### config.mk
export PLATFORM = asap7
export DESIGN_NAME = seg_scan_ctrl
export DESIGN_NICKNAME = d
export VERILOG_FILES = /design/src/rtl/seg_scan_pkg.sv /design/src/rtl/scan_phase_timer.sv /design/src/rtl/seg_scan_ctrl.sv
export SDC_FILE = /design/constraint.sdc
export NUM_CORES = 1
export LEC_CHECK = 0
export ABC_AREA = 1
export BUFFER_PORTS_ARGS = -buffer_cell BUFx2_ASAP7_75t_R
export CORE_MARGIN = 0.5
export CORE_UTILIZATION = 40
export CORNER = BC
export CTS_CLUSTER_SIZE = 30
export DETAILED_ROUTE_END_ITERATION = 8
export GPL_TIMING_DRIVEN = 0
export PLACE_DENSITY = 0.7
export SYNTH_ARGS = -nofsm -noshare
export SYNTH_HDL_FRONTEND = slang
export SYNTH_HIERARCHICAL = 1
export SYNTH_MINIMUM_KEEP_SIZE = 0
export SYNTH_SLANG_ARGS = --single-unit
### constraint.sdc
# times in ps, capacitances in fF
create_clock -name clk -period 490 [get_ports clk]
set_input_delay 98 -clock clk [delete_from_list [all_inputs] [get_ports clk]]
set_output_delay 98 -clock clk [all_outputs]
set_load 3 [all_outputs]
### src/rtl/seg_scan_pkg.sv
// Shared types and helpers for the multiplexed 7-segment scan controller.
// Latency: n/a (types, constants and a pure function only).
// Backpressure: n/a.
package seg_scan_pkg;

    typedef enum logic [1:0] {
        IDLE  = 2'd0,
        BLANK = 2'd1,
        DRIVE = 2'd2
    } state_t;

    localparam int BCD_W      = 4;
    localparam int BCD_MAX    = 9;
    // Widest digit vector the leading-zero helper accepts.
    localparam int MAX_DIGITS = 16;

    // Bit i set when digit i and every more-significant digit are zero.
    // Digit 0 is never flagged, so a value of zero still shows one "0".
    function automatic logic [MAX_DIGITS-1:0] lz_mask(
        input logic [BCD_W*MAX_DIGITS-1:0] digits,
        input int                          num_digits
    );
        logic [MAX_DIGITS-1:0] mask;
        logic                  zero_run;
        mask     = '0;
        zero_run = 1'b1;
        for (int i = MAX_DIGITS - 1; i >= 1; i--) begin
            if (i < num_digits) begin
                zero_run = zero_run && (digits[i*BCD_W +: BCD_W] == '0);
                mask[i]  = zero_run;
            end
        end
        return mask;
    endfunction

endpackage

### src/rtl/scan_phase_timer.sv
// Loadable down-counter that flags the last cycle of a BLANK or DRIVE phase.
// Latency: tc is high in the cycle the count reaches zero; a load of N-1 gives an N-cycle phase.
// Backpressure: none; the count holds at zero until reloaded, never wrapping.
module scan_phase_timer #(
    parameter int W = 1
) (
    input  logic         clk,
    input  logic         rst,
    input  logic         load,
    input  logic [W-1:0] load_val,
    output logic         tc
);

    logic [W-1:0] cnt;

    // Count down from the loaded value and park at zero.
    always_ff @(posedge clk) begin
        if (rst) begin
            cnt <= '0;
        end else if (load) begin
            cnt <= load_val;
        end else if (cnt != '0) begin
            cnt <= cnt - 1'b1;
        end
    end

    assign tc = (cnt == '0);

endmodule

### src/rtl/seg_scan_ctrl.sv
// Time-multiplexes one BCD-to-7-segment decoder across NUM_DIGITS common-anode digits.
// Latency: outputs are registered; a digit's code is presented at the start of its blanking gap.
// Backpressure: none; loads are always accepted, the newest pending value wins at a frame boundary.
module seg_scan_ctrl
    import seg_scan_pkg::*;
#(
    parameter int NUM_DIGITS   = 4,
    parameter int DWELL_CYCLES = 50000,
    parameter int BLANK_CYCLES = 500
) (
    input  logic                          clk,
    input  logic                          rst,
    input  logic                          enable,
    input  logic                          load,
    input  logic [BCD_W*NUM_DIGITS-1:0]   digits_in,
    input  logic                          lz_blank_en,
    output logic                          load_ack,
    output logic [BCD_W-1:0]              bcd_out,
    output logic                          seg_blank,
    output logic [NUM_DIGITS-1:0]         an,
    output logic                          frame_done
);

    localparam int DIG_W  = BCD_W * NUM_DIGITS;
    localparam int IDX_W  = (NUM_DIGITS > 1) ? $clog2(NUM_DIGITS) : 1;
    localparam int T_MAX  = (DWELL_CYCLES > BLANK_CYCLES) ? DWELL_CYCLES : BLANK_CYCLES;
    localparam int TMR_W  = (T_MAX > 1) ? $clog2(T_MAX) : 1;

    localparam logic [TMR_W-1:0] DWELL_LD = TMR_W'(DWELL_CYCLES - 1);
    localparam logic [TMR_W-1:0] BLANK_LD = TMR_W'((BLANK_CYCLES > 0) ? BLANK_CYCLES - 1 : 0);
    localparam logic [IDX_W-1:0] LAST_IDX = IDX_W'(NUM_DIGITS - 1);
    // With no gap configured, each digit begins directly in DRIVE.
    localparam state_t FIRST_PHASE = (BLANK_CYCLES > 0) ? BLANK : DRIVE;

    state_t                  state, next_state;
    logic [IDX_W-1:0]        idx, next_idx;
    logic                    tc, timer_load;
    logic [TMR_W-1:0]        timer_val;
    logic [DIG_W-1:0]        active, pending, act_next;
    logic                    pending_valid;
    logic                    frame_end, digit_start, xfer;

    logic [BCD_W*MAX_DIGITS-1:0] act_wide;
    logic [NUM_DIGITS-1:0]       lz;
    logic [BCD_W-1:0]            cur_dig;
    logic [NUM_DIGITS-1:0]       an_d;
    logic [BCD_W-1:0]            bcd_d;
    logic                        seg_blank_d;

    // Phase boundaries: a digit starts on leaving IDLE or at the end of the previous dwell.
    assign frame_end   = enable && (state == DRIVE) && tc && (idx == LAST_IDX);
    assign digit_start = enable && ((state == IDLE) || ((state == DRIVE) && tc));
    assign xfer        = pending_valid && ((enable && (state == IDLE)) || frame_end);
    assign timer_load  = enable && ((state == IDLE) || tc);
    assign timer_val   = (next_state == BLANK) ? BLANK_LD : DWELL_LD;
    assign act_next    = xfer ? pending : active;

    scan_phase_timer #(
        .W (TMR_W)
    ) u_timer (
        .clk      (clk),
        .rst      (rst),
        .load     (timer_load),
        .load_val (timer_val),
        .tc       (tc)
    );

    // State and digit index register.
    always_ff @(posedge clk) begin
        if (rst) begin
            state <= IDLE;
            idx   <= '0;
        end else begin
            state <= next_state;
            idx   <= next_idx;
        end
    end

    // Next state: enable low always parks in IDLE; otherwise step phases on terminal count.
    always_comb begin
        next_state = state;
        next_idx   = idx;
        if (!enable) begin
            next_state = IDLE;
            next_idx   = '0;
        end else begin
            case (state)
                IDLE: begin
                    next_state = FIRST_PHASE;
                    next_idx   = '0;
                end
                BLANK: begin
                    if (tc) next_state = DRIVE;
                end
                DRIVE: begin
                    if (tc) begin
                        next_state = FIRST_PHASE;
                        next_idx   = (idx == LAST_IDX) ? '0 : idx + 1'b1;
                    end
                end
                default: begin
                    next_state = IDLE;
                    next_idx   = '0;
                end
            endcase
        end
    end

    // Next outputs: anode follows the next phase; digit code is refreshed only at digit start.
    always_comb begin
        act_wide               = '0;
        act_wide[DIG_W-1:0]    = act_next;
        lz                     = NUM_DIGITS'(lz_mask(act_wide, NUM_DIGITS));
        cur_dig                = act_next[next_idx*BCD_W +: BCD_W];
        for (int i = 0; i < NUM_DIGITS; i++) begin
            an_d[i] = !((next_state == DRIVE) && (next_idx == IDX_W'(i)));
        end
        bcd_d       = bcd_out;
        seg_blank_d = seg_blank;
        if (next_state == IDLE) begin
            bcd_d       = '0;
            seg_blank_d = 1'b1;
        end else if (digit_start) begin
            if (cur_dig > BCD_W'(BCD_MAX)) begin
                // The decoder output is undefined above 9, so never present such a code.
                bcd_d       = '0;
                seg_blank_d = 1'b1;
            end else begin
                bcd_d       = cur_dig;
                seg_blank_d = lz_blank_en && lz[next_idx];
            end
        end
    end

    // Display buffers: transfer takes the old pending value before a same-cycle load replaces it.
    always_ff @(posedge clk) begin
        if (rst) begin
            active        <= '0;
            pending       <= '0;
            pending_valid <= 1'b0;
        end else begin
            if (xfer) begin
                active        <= pending;
                pending_valid <= 1'b0;
            end
            if (load) begin
                pending       <= digits_in;
                pending_valid <= 1'b1;
            end
        end
    end

    // Output registers.
    always_ff @(posedge clk) begin
        if (rst) begin
            an         <= '1;
            bcd_out    <= '0;
            seg_blank  <= 1'b1;
            load_ack   <= 1'b0;
            frame_done <= 1'b0;
        end else begin
            an         <= an_d;
            bcd_out    <= bcd_d;
            seg_blank  <= seg_blank_d;
            load_ack   <= load;
            frame_done <= frame_end;
        end
    end

endmodule

==> metrics.txt, run 1 <==
1st-pass router iterations=2; CTS Hold Bufs=0; DP HPWL=791 um; DIE HEIGHT=13.1 um; initial DRC count=51; R2R depth=17; Core Footprint=~140 sq um; Placer Congestion=between 0.5 and 0.6; R2R Path Start=u_timer/cnt[0]; cts bufs inserted=9; Die Width=13.1 um; final net count=548; ANT cells=0; hold wc startpoint=seg_blank; setup slack, reg-to-reg=142 ps; IO Pins=32; grt ovf=0; leakage power=approximately 40 nW; CTS tree=done; Final Hold Viols=0; Final Setup Violations=0; Synth Register Bits=64; CTS Buffer Depth=2; Critical Path End Type=flop; Max Cap Viol=0; VDD IR max=approximately 2700 uV; worst min-delay path endpoint=seg_blank; Port Buffers=29; post-CTS setup buffer count=0; first-pass GRT wire length=1.70 mm; worst skew pair latency=48 ps; Hold Crit Class=reg2reg; Post-Syn Area=59.0 sq um; outcome=finished, final reports clean; via count=3868; Cells after Synth=around 480; post-synthesis adder-cell area fraction=0%; Layout fillers=approximately 750; multi-input gate area in the final layout=roughly 35 sq um; Core Util, Final=46.1%; Avg Synthesized Cell Area=0.123 sq um; clk_skew=around 3.8 ps; crit start category=flop; DR vias/cell=6.24; Compound-Gate Fraction of Synth Area=23.2%; Global Route Usage Sum=between 7 and 8%; fin crit share=71.0%; site row count=44; fmax=between 2000 and 3000 MHz; largest family of logic cells by synthesized area=simple AND/OR/NAND/NOR gates; simple-gate share of the synthesized area=35.8%; unrepaired setup endpoints after global routing=no; Initial Util=41.1%; H-tree level count=3; max-slew violation count=0; WL/cell=1.64 um; worst-margin pin slew=about 65 ps; Worst EP arrival=386 ps; die area=173 sq um; Root Driver=BUFx4; WS Path Type=reg2reg; share of cells above drive strength 1=28.4%; vias in the first global route=3733; DRC Markers=0; YS warnings=33; Reg area=~19 sq um; synth unique cells=31; pwr dens=9790 nW/um^2; CP max FO=10; xor/xnor share of the synthesized area=1.11%; Required @ worst endpoint=528 ps; Slew headroom=79.7%; hold depth=2; Worst-path clk slew=19 ps; total negative setup slack=0 ps; Seq/Total Area, Yosys=about a third; area grow syn2layout=12.3%; largest net degree at the start of global routing=14; min Tclk post-route=348 ps; DRT antenna net count=0; worst r2r dst=bcd_out[0]; # resized after CTS=0; # clock sinks=64; routed wire length=1.02 mm
[report_power, final]
| part | internal [mW] | leakage, nW | switching (mW) |
|---|---|---|---|
| sequential | 0.223 | 10.2 | 0.0209 |
| clock | 0.0930 | 1.79 | 0.0878 |
| combinational | 0.0848 | 28.4 | 0.139 |
[cell usage in the layout, fill, tap and decap left out, types with 13 or more instances in the layout]
cell      synthesis  routed
DFFHQNx1         64      64
BUFx2            13      42
NAND3x1          13      13
NOR2x2           13      13
NAND2x1          79      79
OAI21x1          44      44
AOI21x1          24      24
INVx1            51      51
AND2x2           13      13
OA21x2           23      23
NOR2x1           61      61
AO21x1           19      19
[critical path, stage by stage (launching register included)]
cell and delay, ps:
DFFHQNx1 51, NAND2x2 21, NOR2x2 14, NAND2x2 19, NOR2x1 14, AND5x1 30, NAND2x2 22, NOR2x2 16
AOI21x1 25, BUFx4f 27, OAI21x1 10, NAND2x1 19, NOR2x1 15, NOR2x1 10, NAND2x1 11, OAI21x1 11
NAND2x1 8, AOI21x1 9
[final cells by class]
| type | count | area share, % |
|---|---|---|
| buffer | 23 | 3.24 |
| clock buffer | 11 | 2.40 |
| clock inverter | 5 | 1.10 |
| inverter | 57 | 3.98 |
| multi-input combinational | 335 | 53.5 |
| sequential | 64 | 28.2 |
| tap | 88 | 3.87 |
| tie | 8 | 0.528 |
| timing repair buffer | 29 | 3.19 |
[layer usage]
layer | up-vias | global-route usage (%) | wire [um]
M1 | 1618 | - | -
M2 | 2088 | 17.7 | 442
M3 | 141 | 15.0 | 500
M4 | 21 | 2.05 | 57
M5 | 0 | 1.69 | 15
M6 | 0 | 0 | 0
M7 | - | 0 | 0
[per-stage QoR]
step	hold slack (ps)	std cells	total power [mW]	worst slack, ps	area (sq um)
after floorplan	46.4	487	0.452	172	59.3
after global placement	48.0	604	0.472	148	63.9
after detailed placement	48.4	604	0.475	143	63.9
after CTS	48.6	620	0.651	144	66.3
after global routing	51.0	620	0.668	128	66.3
final	48.5	620	0.649	142	66.3
[flip-flops by register name, summed over array words and instances, names as in the netlist]
register	flops
active	16
pending	16
u_timer/cnt	16
an	4
bcd_out	4
idx	2
state	2
frame_done	1
load_ack	1
pending_valid	1
seg_blank	1
[worst max path at each step]
stage	startpoint	depth (start not counted)	end	slack, ps
floorplan	u_timer/cnt[0]	17	bcd_out[0]	172
global placement	u_timer/cnt[0]	17	bcd_out[2]	148
detailed placement	u_timer/cnt[0]	17	bcd_out[2]	143
CTS	u_timer/cnt[0]	17	bcd_out[0]	144
global route	u_timer/cnt[0]	17	bcd_out[0]	128
finish	u_timer/cnt[0]	17	bcd_out[0]	142
[Yosys cell counts]
cell type / instances / share of area (%)
NAND2x1: 79 / 12
DFFHQNx1: 64 / 32
NOR2x1: 61 / 9.0
INVx1: 51 / 3.8
OAI21x1: 44 / 8.7
AOI21x1: 24 / 4.7
OA21x2: 23 / 4.0
AO21x1: 19 / 2.8
AND2x2: 13 / 1.9
BUFx2: 13 / 1.6
NAND3x1: 13 / 3.5
NOR2x2: 13 / 3.2
NOR3x1: 9 / 2.4
OA211x2: 9 / 1.8
NAND2x2: 8 / 2.0
AND3x2: 6 / 1.0
BUFx6f: 5 / 1.2
INVx2: 5 / 0.49
BUFx3: 4 / 0.59
AND3x1: 3 / 0.44
AOI211x1: 3 / 0.89
OR2x2: 2 / 0.30
XOR2x2: 2 / 0.54
AND5x1: 1 / 0.20
AOI22x1: 1 / 0.25
BUFx4f: 1 / 0.20
INVx6: 1 / 0.20
TIEHIx1: 1 / 0.074
TIELOx1: 1 / 0.074
XNOR2x2: 1 / 0.27
XOR2x1: 1 / 0.30
[logic make-up (layout without fill, tap and decap cells)]
family,count (synthesis),count (layout)
xor gates and xnor gates,4,4
other,2,8
AOI/OAI and AO/OA,123,123
DFF,64,64
buffers and inverters,80,125
and+or+nand+nor,208,208
No activity file was read; power rests on OpenSTA's default activity.
==> run 2, diff against run 1 <==
--- a/config.mk
+++ b/config.mk
@@ -13,7 +13,7 @@
 export CTS_CLUSTER_SIZE = 30
 export DETAILED_ROUTE_END_ITERATION = 8
 export GPL_TIMING_DRIVEN = 0
-export PLACE_DENSITY = 0.7
+export PLACE_DENSITY = 0.72
 export SYNTH_ARGS = -nofsm -noshare
 export SYNTH_HDL_FRONTEND = slang
 export SYNTH_HIERARCHICAL = 1
==> constraint.sdc (replaced) <==
# times in ps, capacitances in fF
create_clock -name clk -period 290 [get_ports clk]
set_input_delay 58 -clock clk [delete_from_list [all_inputs] [get_ports clk]]
set_output_delay 58 -clock clk [all_outputs]
set_load 3 [all_outputs]
==> run 2 against run 1 <==
Effect of this change:
- largest power group is now combinational logic
- final cell count grew 6.6%
- critical endpoint is now seg_blank
- non-clock buffer count grew 41
- clock power grew 66%
- fmax grew 12%
- the flow now finishes with violations (setup timing)
- wire length grew 7.2%
- highest routed layer unchanged
- utilization grew 2.8 points
- first-iteration DRC count shrank 12%
- combinational power grew 99%
==> metrics.txt, run 2 (synthesized netlist as in run 1, its figures left out) <==
Layout fillers=689 (-7.5%); Worst-path clk slew=19 ps (about the same); site row count=44 (unchanged); Worst Path Buf+Inv=2 (+1); CTS tree=done; worst skew pair latency=48 ps (about the same); WS Path Type=reg2reg; vias in the first global route=3903 (+4.6%); # clock sinks=64 (unchanged); largest net degree at the start of global routing=13 (-1); WL/cell=1.65 um (+0.54%); outcome=complete, but fails checks; Worst EP arrival=350 ps (-35 ps); Required @ worst endpoint=329 ps (-199 ps); slowest stage delay, CP=51 ps (about the same); DRT antenna net count=0 (unchanged); first-pass GRT wire length=1.81 mm (+6.4%); share of cells above drive strength 1=35.3% (+6.9 points); IO Pins=32 (unchanged); Initial Util=41.1% (unchanged); Hold Crit Class=in2reg; fin worst setup slack=-21.2 ps (-163 ps); die area=173 sq um (unchanged); final instance area=70.3 sq um (+6.2%); unrepaired setup endpoints after global routing=yes; cts bufs inserted=9 (unchanged); Placer Congestion=0.552 (+2.6%); M3 WL=525 um (+5.0%); DR vias/cell=6.24 (about the same); hold_ws=22.6 ps (-25.9 ps); DIE HEIGHT=13.1 um (unchanged); crit start category=flop; leakage power=45.2 nW (+12%); Die Width=13.1 um (unchanged); initial DRC count=45 (-12%); CTS Hold Bufs=0 (unchanged); VDD IR max=4390 uV (+62%); total negative setup slack=-87.8 ps (-87.8 ps); DRC Markers=0 (unchanged); Final Hold Viols=0 (unchanged); CTS Buffer Depth=2 (unchanged); commonest non-fill, non-tap cells in the layout=NAND2x1 (78), DFFHQNx1 (60), NOR2x1 (58), INVx1 (50), OAI21x1 (44); Final Setup Violations=5 (+5); hold depth=2 (unchanged); failing checks=setup timing; Largest regs=active x16, pending x16, u_timer/cnt x16; Global Route Usage Sum=8.10% (+0.55 points); area grow syn2layout=19.2%; min Tclk post-route=311 ps (-36.6 ps); Max Cap Viol=0 (unchanged); via count=4126 (+6.7%); CP top delay family=simple AND/OR/NAND/NOR gates; final net count=589 (+7.5%); 1st-pass router iterations=4 (+2); crit-path cells=NAND2x2 > NOR2x2 > NAND2x2 > NOR2x1 > AND5x2 > NAND2x2 > NOR2x2 > AOI21x1 > NOR2x2 > BUFx6f > BUFx3 > NOR2x1 > OAI21x1 > NAND2x1 > NOR2x1 > AOI21x1 > OAI21x1 > NAND2x1; length of routed M4 wiring=73 um (+28%); Slew headroom=81.8% (+2.1 points); Port Buffers=29 (unchanged); pwr dens=16400 nW/um^2 (+67%); max-slew violation count=0 (unchanged); DP HPWL=795 um (+0.59%); fin crit share=107% (+36 points); grt ovf=0 (unchanged); fmax=3210 MHz (+12%); Core Footprint=144 sq um (unchanged); worst-margin pin slew=58.3 ps (-6.77 ps); placed cell area=64.1 sq um (+0.27%); leading cell type in the layout, fill and taps excluded=NAND2x1; Root Driver=BUFx4; H-tree level count=3 (unchanged); CP max stage cell=DFFHQNx2; clk_skew=3.03 ps (-0.798 ps); routed wire length=1.09 mm (+7.2%); WP depth=18 (+1); Critical Path End Type=flop; CP max FO=4 (-6); wire length on M2=463 um (+4.8%); R2R depth=18 (+1); ANT cells=0 (unchanged); Tot Pwr=1.15 mW (+78%); Core Util, Final=48.9% (+2.8 points)
[run 2: layer usage]
layer,GRT usage [%],vias up,share of wire (%)
M1,-,1698,-
M2,19.6,2229,43
M3,15.3,168,48
M4,2.07,31,6.7
M5,2.45,0,2.4
M6,0,0,0
M7,0,-,0
[run 2: final timing paths]
path	from	end	slack, ps
worst max-delay path	u_timer/cnt[0]	seg_blank	-21
worst min-delay path	digits_in[11]	pending[11]	23
worst max register to register	u_timer/cnt[0]	seg_blank	-21
worst min register to register	bcd_out[3]	bcd_out[3]	48
[run 2: report_power, final]
group          leakage (nW)  switching, mW  internal, mW  total [mW]
registers              10.4         0.0293         0.379       0.408
clock network          1.75          0.139         0.161       0.300
logic                  33.1          0.256         0.189       0.445
[run 2: area by class of cell]
cell class / count / area, sq um / share of cell area [%]
plain buffers: 23 / 2.17 / 3.09
clock buffers: 12 / 1.71 / 2.43
clock inverters: 4 / 0.379 / 0.539
inverters: 57 / 2.65 / 3.77
multi-input cells: 335 / 35.9 / 51.0
flip-flops and latches: 64 / 18.7 / 26.6
well taps: 88 / 2.57 / 3.65
tie cells: 8 / 0.350 / 0.498
repair buffers: 70 / 5.92 / 8.42
[run 2: what timing repair did]
| action | 4_1_cts | 5_1_grt |
|---|---|---|
| endpoints found under the setup margin | 5 | 5 |
| resized for setup | 9 | 2 |
| pin swaps | 23 | 16 |
| setup buffers | 28 | 12 |
| cloned | 1 | 0 |
[run 2: stage by stage]
stage,std cells,setup slack (ps)
6_report,661,-21.2
5_1_grt,661,-28.8
4_1_cts,649,-15.1
3_5_place_dp,604,-50.8
3_3_place_gp,604,-46.2
2_1_floorplan,487,-22.9
==> run 3, diff against run 2 <==
--- a/config.mk
+++ b/config.mk
@@ -10,9 +10,10 @@
 export CORE_MARGIN = 0.5
 export CORE_UTILIZATION = 40
 export CORNER = BC
-export CTS_CLUSTER_SIZE = 30
+export CTS_CLUSTER_SIZE = 25
 export DETAILED_ROUTE_END_ITERATION = 8
 export GPL_TIMING_DRIVEN = 0
+export MAX_ROUTING_LAYER = M5
 export PLACE_DENSITY = 0.72
 export SYNTH_ARGS = -nofsm -noshare
 export SYNTH_HDL_FRONTEND = slang
==> run 3 against run 2 <==
Effect of this change:
- the flow still finishes with violations (setup timing)
- sequential power about the same
- worst setup slack better by 0.066 ps
- worst hold slack better by 0.40 ps
- utilization unchanged
- first-iteration DRC count up 36%
- via count down 1.1%
- count of clock-buffer cells in the layout unchanged
- fmax about the same
- non-clock buffer count unchanged
- critical path depth unchanged
- global-route usage up 2.4 points
- critical path type unchanged
- largest power group unchanged
==> metrics.txt, run 3 (synthesized netlist as in run 1, its figures left out) <==
outcome=complete, but fails checks; failing checks=setup timing; worst skew pair latency=48 ps (about the same); crit start category=flop; hold wc startpoint=digits_in[11]; DRC Markers=0 (unchanged); worst r2r dst=seg_blank; wire length on M2=461 um (-0.43%); area grow syn2layout=19.2% (unchanged); placed cells=604 (unchanged); WS Path Type=reg2reg; Core Footprint=144 sq um (unchanged); grt ovf=0 (unchanged); hold depth=2 (unchanged); pre-CTS setup slack=-51.0 ps (-0.173 ps); Worst EP arrival=350 ps (about the same); setup slack, reg-to-reg=-21 ps (about the same); DIE HEIGHT=13.1 um (unchanged); R2R Path Start=u_timer/cnt[0]; CP max FO=4 (unchanged); commonest non-fill, non-tap cells in the layout=NAND2x1 (78), DFFHQNx1 (60), NOR2x1 (58), INVx1 (50), OAI21x1 (44); R2R depth=18 (unchanged); Critical Path End Type=flop; ANT cells=0 (unchanged); VDD IR max=4380 uV (-0.17%); initial DRC count=61 (+36%); Global Route Usage Sum=10.5% (+2.4 points); DP HPWL=795 um (unchanged); Largest regs=active x16, pending x16, u_timer/cnt x16; share of cells above drive strength 1=35.3% (unchanged); IO Pins=32 (unchanged); Hold Crit Class=in2reg; final instance area=70.3 sq um (unchanged); via count=4081 (-1.1%); Slew headroom=81.4% (-0.37 points); length of routed M4 wiring=68 um (-6.8%); Final Hold Viols=0 (unchanged); routed wire length=1.09 mm (-0.18%); beginning of the critical path=u_timer/cnt[0]; DRT antenna net count=0 (unchanged); leading cell type in the layout, fill and taps excluded=NAND2x1; M3 WL=531 um (+1.1%); min Tclk post-route=311 ps (-0.0659 ps); Initial Util=41.1% (unchanged); total negative setup slack=-89.1 ps (-1.28 ps); H-tree level count=3 (unchanged); Required @ worst endpoint=329 ps (about the same); # clock sinks=64 (unchanged); fin crit share=107% (about the same); site row count=44 (unchanged); Port Buffers=29 (unchanged); die area=173 sq um (unchanged); largest net degree at the start of global routing=13 (unchanged); Placer Congestion=0.582 (+5.4%); post-route insts no fill=661 (unchanged); max-slew violation count=0 (unchanged); pwr dens=16400 nW/um^2 (about the same); clk_skew=2.90 ps (-0.135 ps); 1st-pass router iterations=4 (unchanged); placed cell area=64.1 sq um (unchanged); worst-margin pin slew=59.5 ps (+1.19 ps); Root Driver=BUFx4; Layout fillers=689 (unchanged); unrepaired setup endpoints after global routing=yes; final net count=589 (unchanged); CTS tree=done; fmax=3210 MHz (about the same); DR vias/cell=6.17 (-1.1%); Final Setup Violations=5 (unchanged); first-pass GRT wire length=1.81 mm (+0.11%); leakage power=45.2 nW (unchanged); vias in the first global route=3891 (-0.31%); fin worst setup slack=-21.2 ps (+0.0659 ps); cts bufs inserted=9 (unchanged); Worst-path clk slew=19 ps (about the same); WL/cell=1.64 um (-0.18%); Max Cap Viol=0 (unchanged); CTS Buffer Depth=2 (unchanged); Die Width=13.1 um (unchanged); worst min-delay path endpoint=pending[11]
## run 3: worst max path at each step
stage	cells after the start	slack (ps)	to
2_1_floorplan	17	-23	bcd_out[0]
3_3_place_gp	17	-46	bcd_out[2]
3_5_place_dp	17	-51	bcd_out[2]
4_1_cts	17	-15	bcd_out[3]
5_1_grt	18	-29	seg_blank
6_report	18	-21	seg_blank
## run 3: layer usage
layer,share of wire (%),global-route usage (%),vias to the layer above
M1,-,-,1698
M2,42,19.7,2191
M3,49,15.4,167
M4,6.3,1.89,25
M5,2.2,2.35,0
M6,0,-,0
M7,0,-,-
## run 3: critical path, stage by stage (launching register included)
cell      delay [ps]
DFFHQNx2          51
NAND2x2           15
NOR2x2            13
NAND2x2           11
NOR2x1            11
AND5x2            25
NAND2x2           17
NOR2x2            14
AOI21x1           23
NOR2x2            17
BUFx6f            18
BUFx3             14
NOR2x1             8
OAI21x1            8
NAND2x1           10
NOR2x1            14
AOI21x1           12
OAI21x1            8
NAND2x1           10
## run 3: final cells by class
| cell class | instances | area, sq um | share of cell area, % |
|---|---|---|---|
| Multi-Input combinational cell | 335 | 35.9 | 51.0 |
| Clock buffer | 12 | 1.71 | 2.43 |
| Tap cell | 88 | 2.57 | 3.65 |
| Timing Repair Buffer | 70 | 5.92 | 8.42 |
| Clock inverter | 4 | 0.379 | 0.539 |
| Sequential cell | 64 | 18.7 | 26.6 |
| Buffer | 23 | 2.17 | 3.09 |
| Inverter | 57 | 2.65 | 3.77 |
| Tie cell | 8 | 0.350 | 0.498 |
## run 3: per-stage QoR
stage / util (%) / hold slack (ps) / total power, mW
5_1_grt: 48.9 / 20.2 / 1.19
6_report: 48.9 / 23.0 / 1.15
3_3_place_gp: 44.6 / 48.1 / 0.799
4_1_cts: 48.1 / 22.1 / 1.13
2_1_floorplan: - / 46.4 / 0.766
3_5_place_dp: 44.6 / 48.5 / 0.804
## run 3: what timing repair did
action / in CTS / in global routing
hold buffers: 0 / 0
setup endpoints to repair: 5 / 5
setup buffers: 28 / 12
gates cloned: 1 / 0
pin swaps: 23 / 16
resized for setup: 9 / 2
## run 3: power by group
| part | total (mW) | switching, mW | internal [mW] |
|---|---|---|---|
| sequential | 0.408 | 0.0293 | 0.379 |
| clock | 0.300 | 0.139 | 0.161 |
| combinational | 0.445 | 0.256 | 0.189 |
| total | 1.15 | 0.425 | 0.729 |
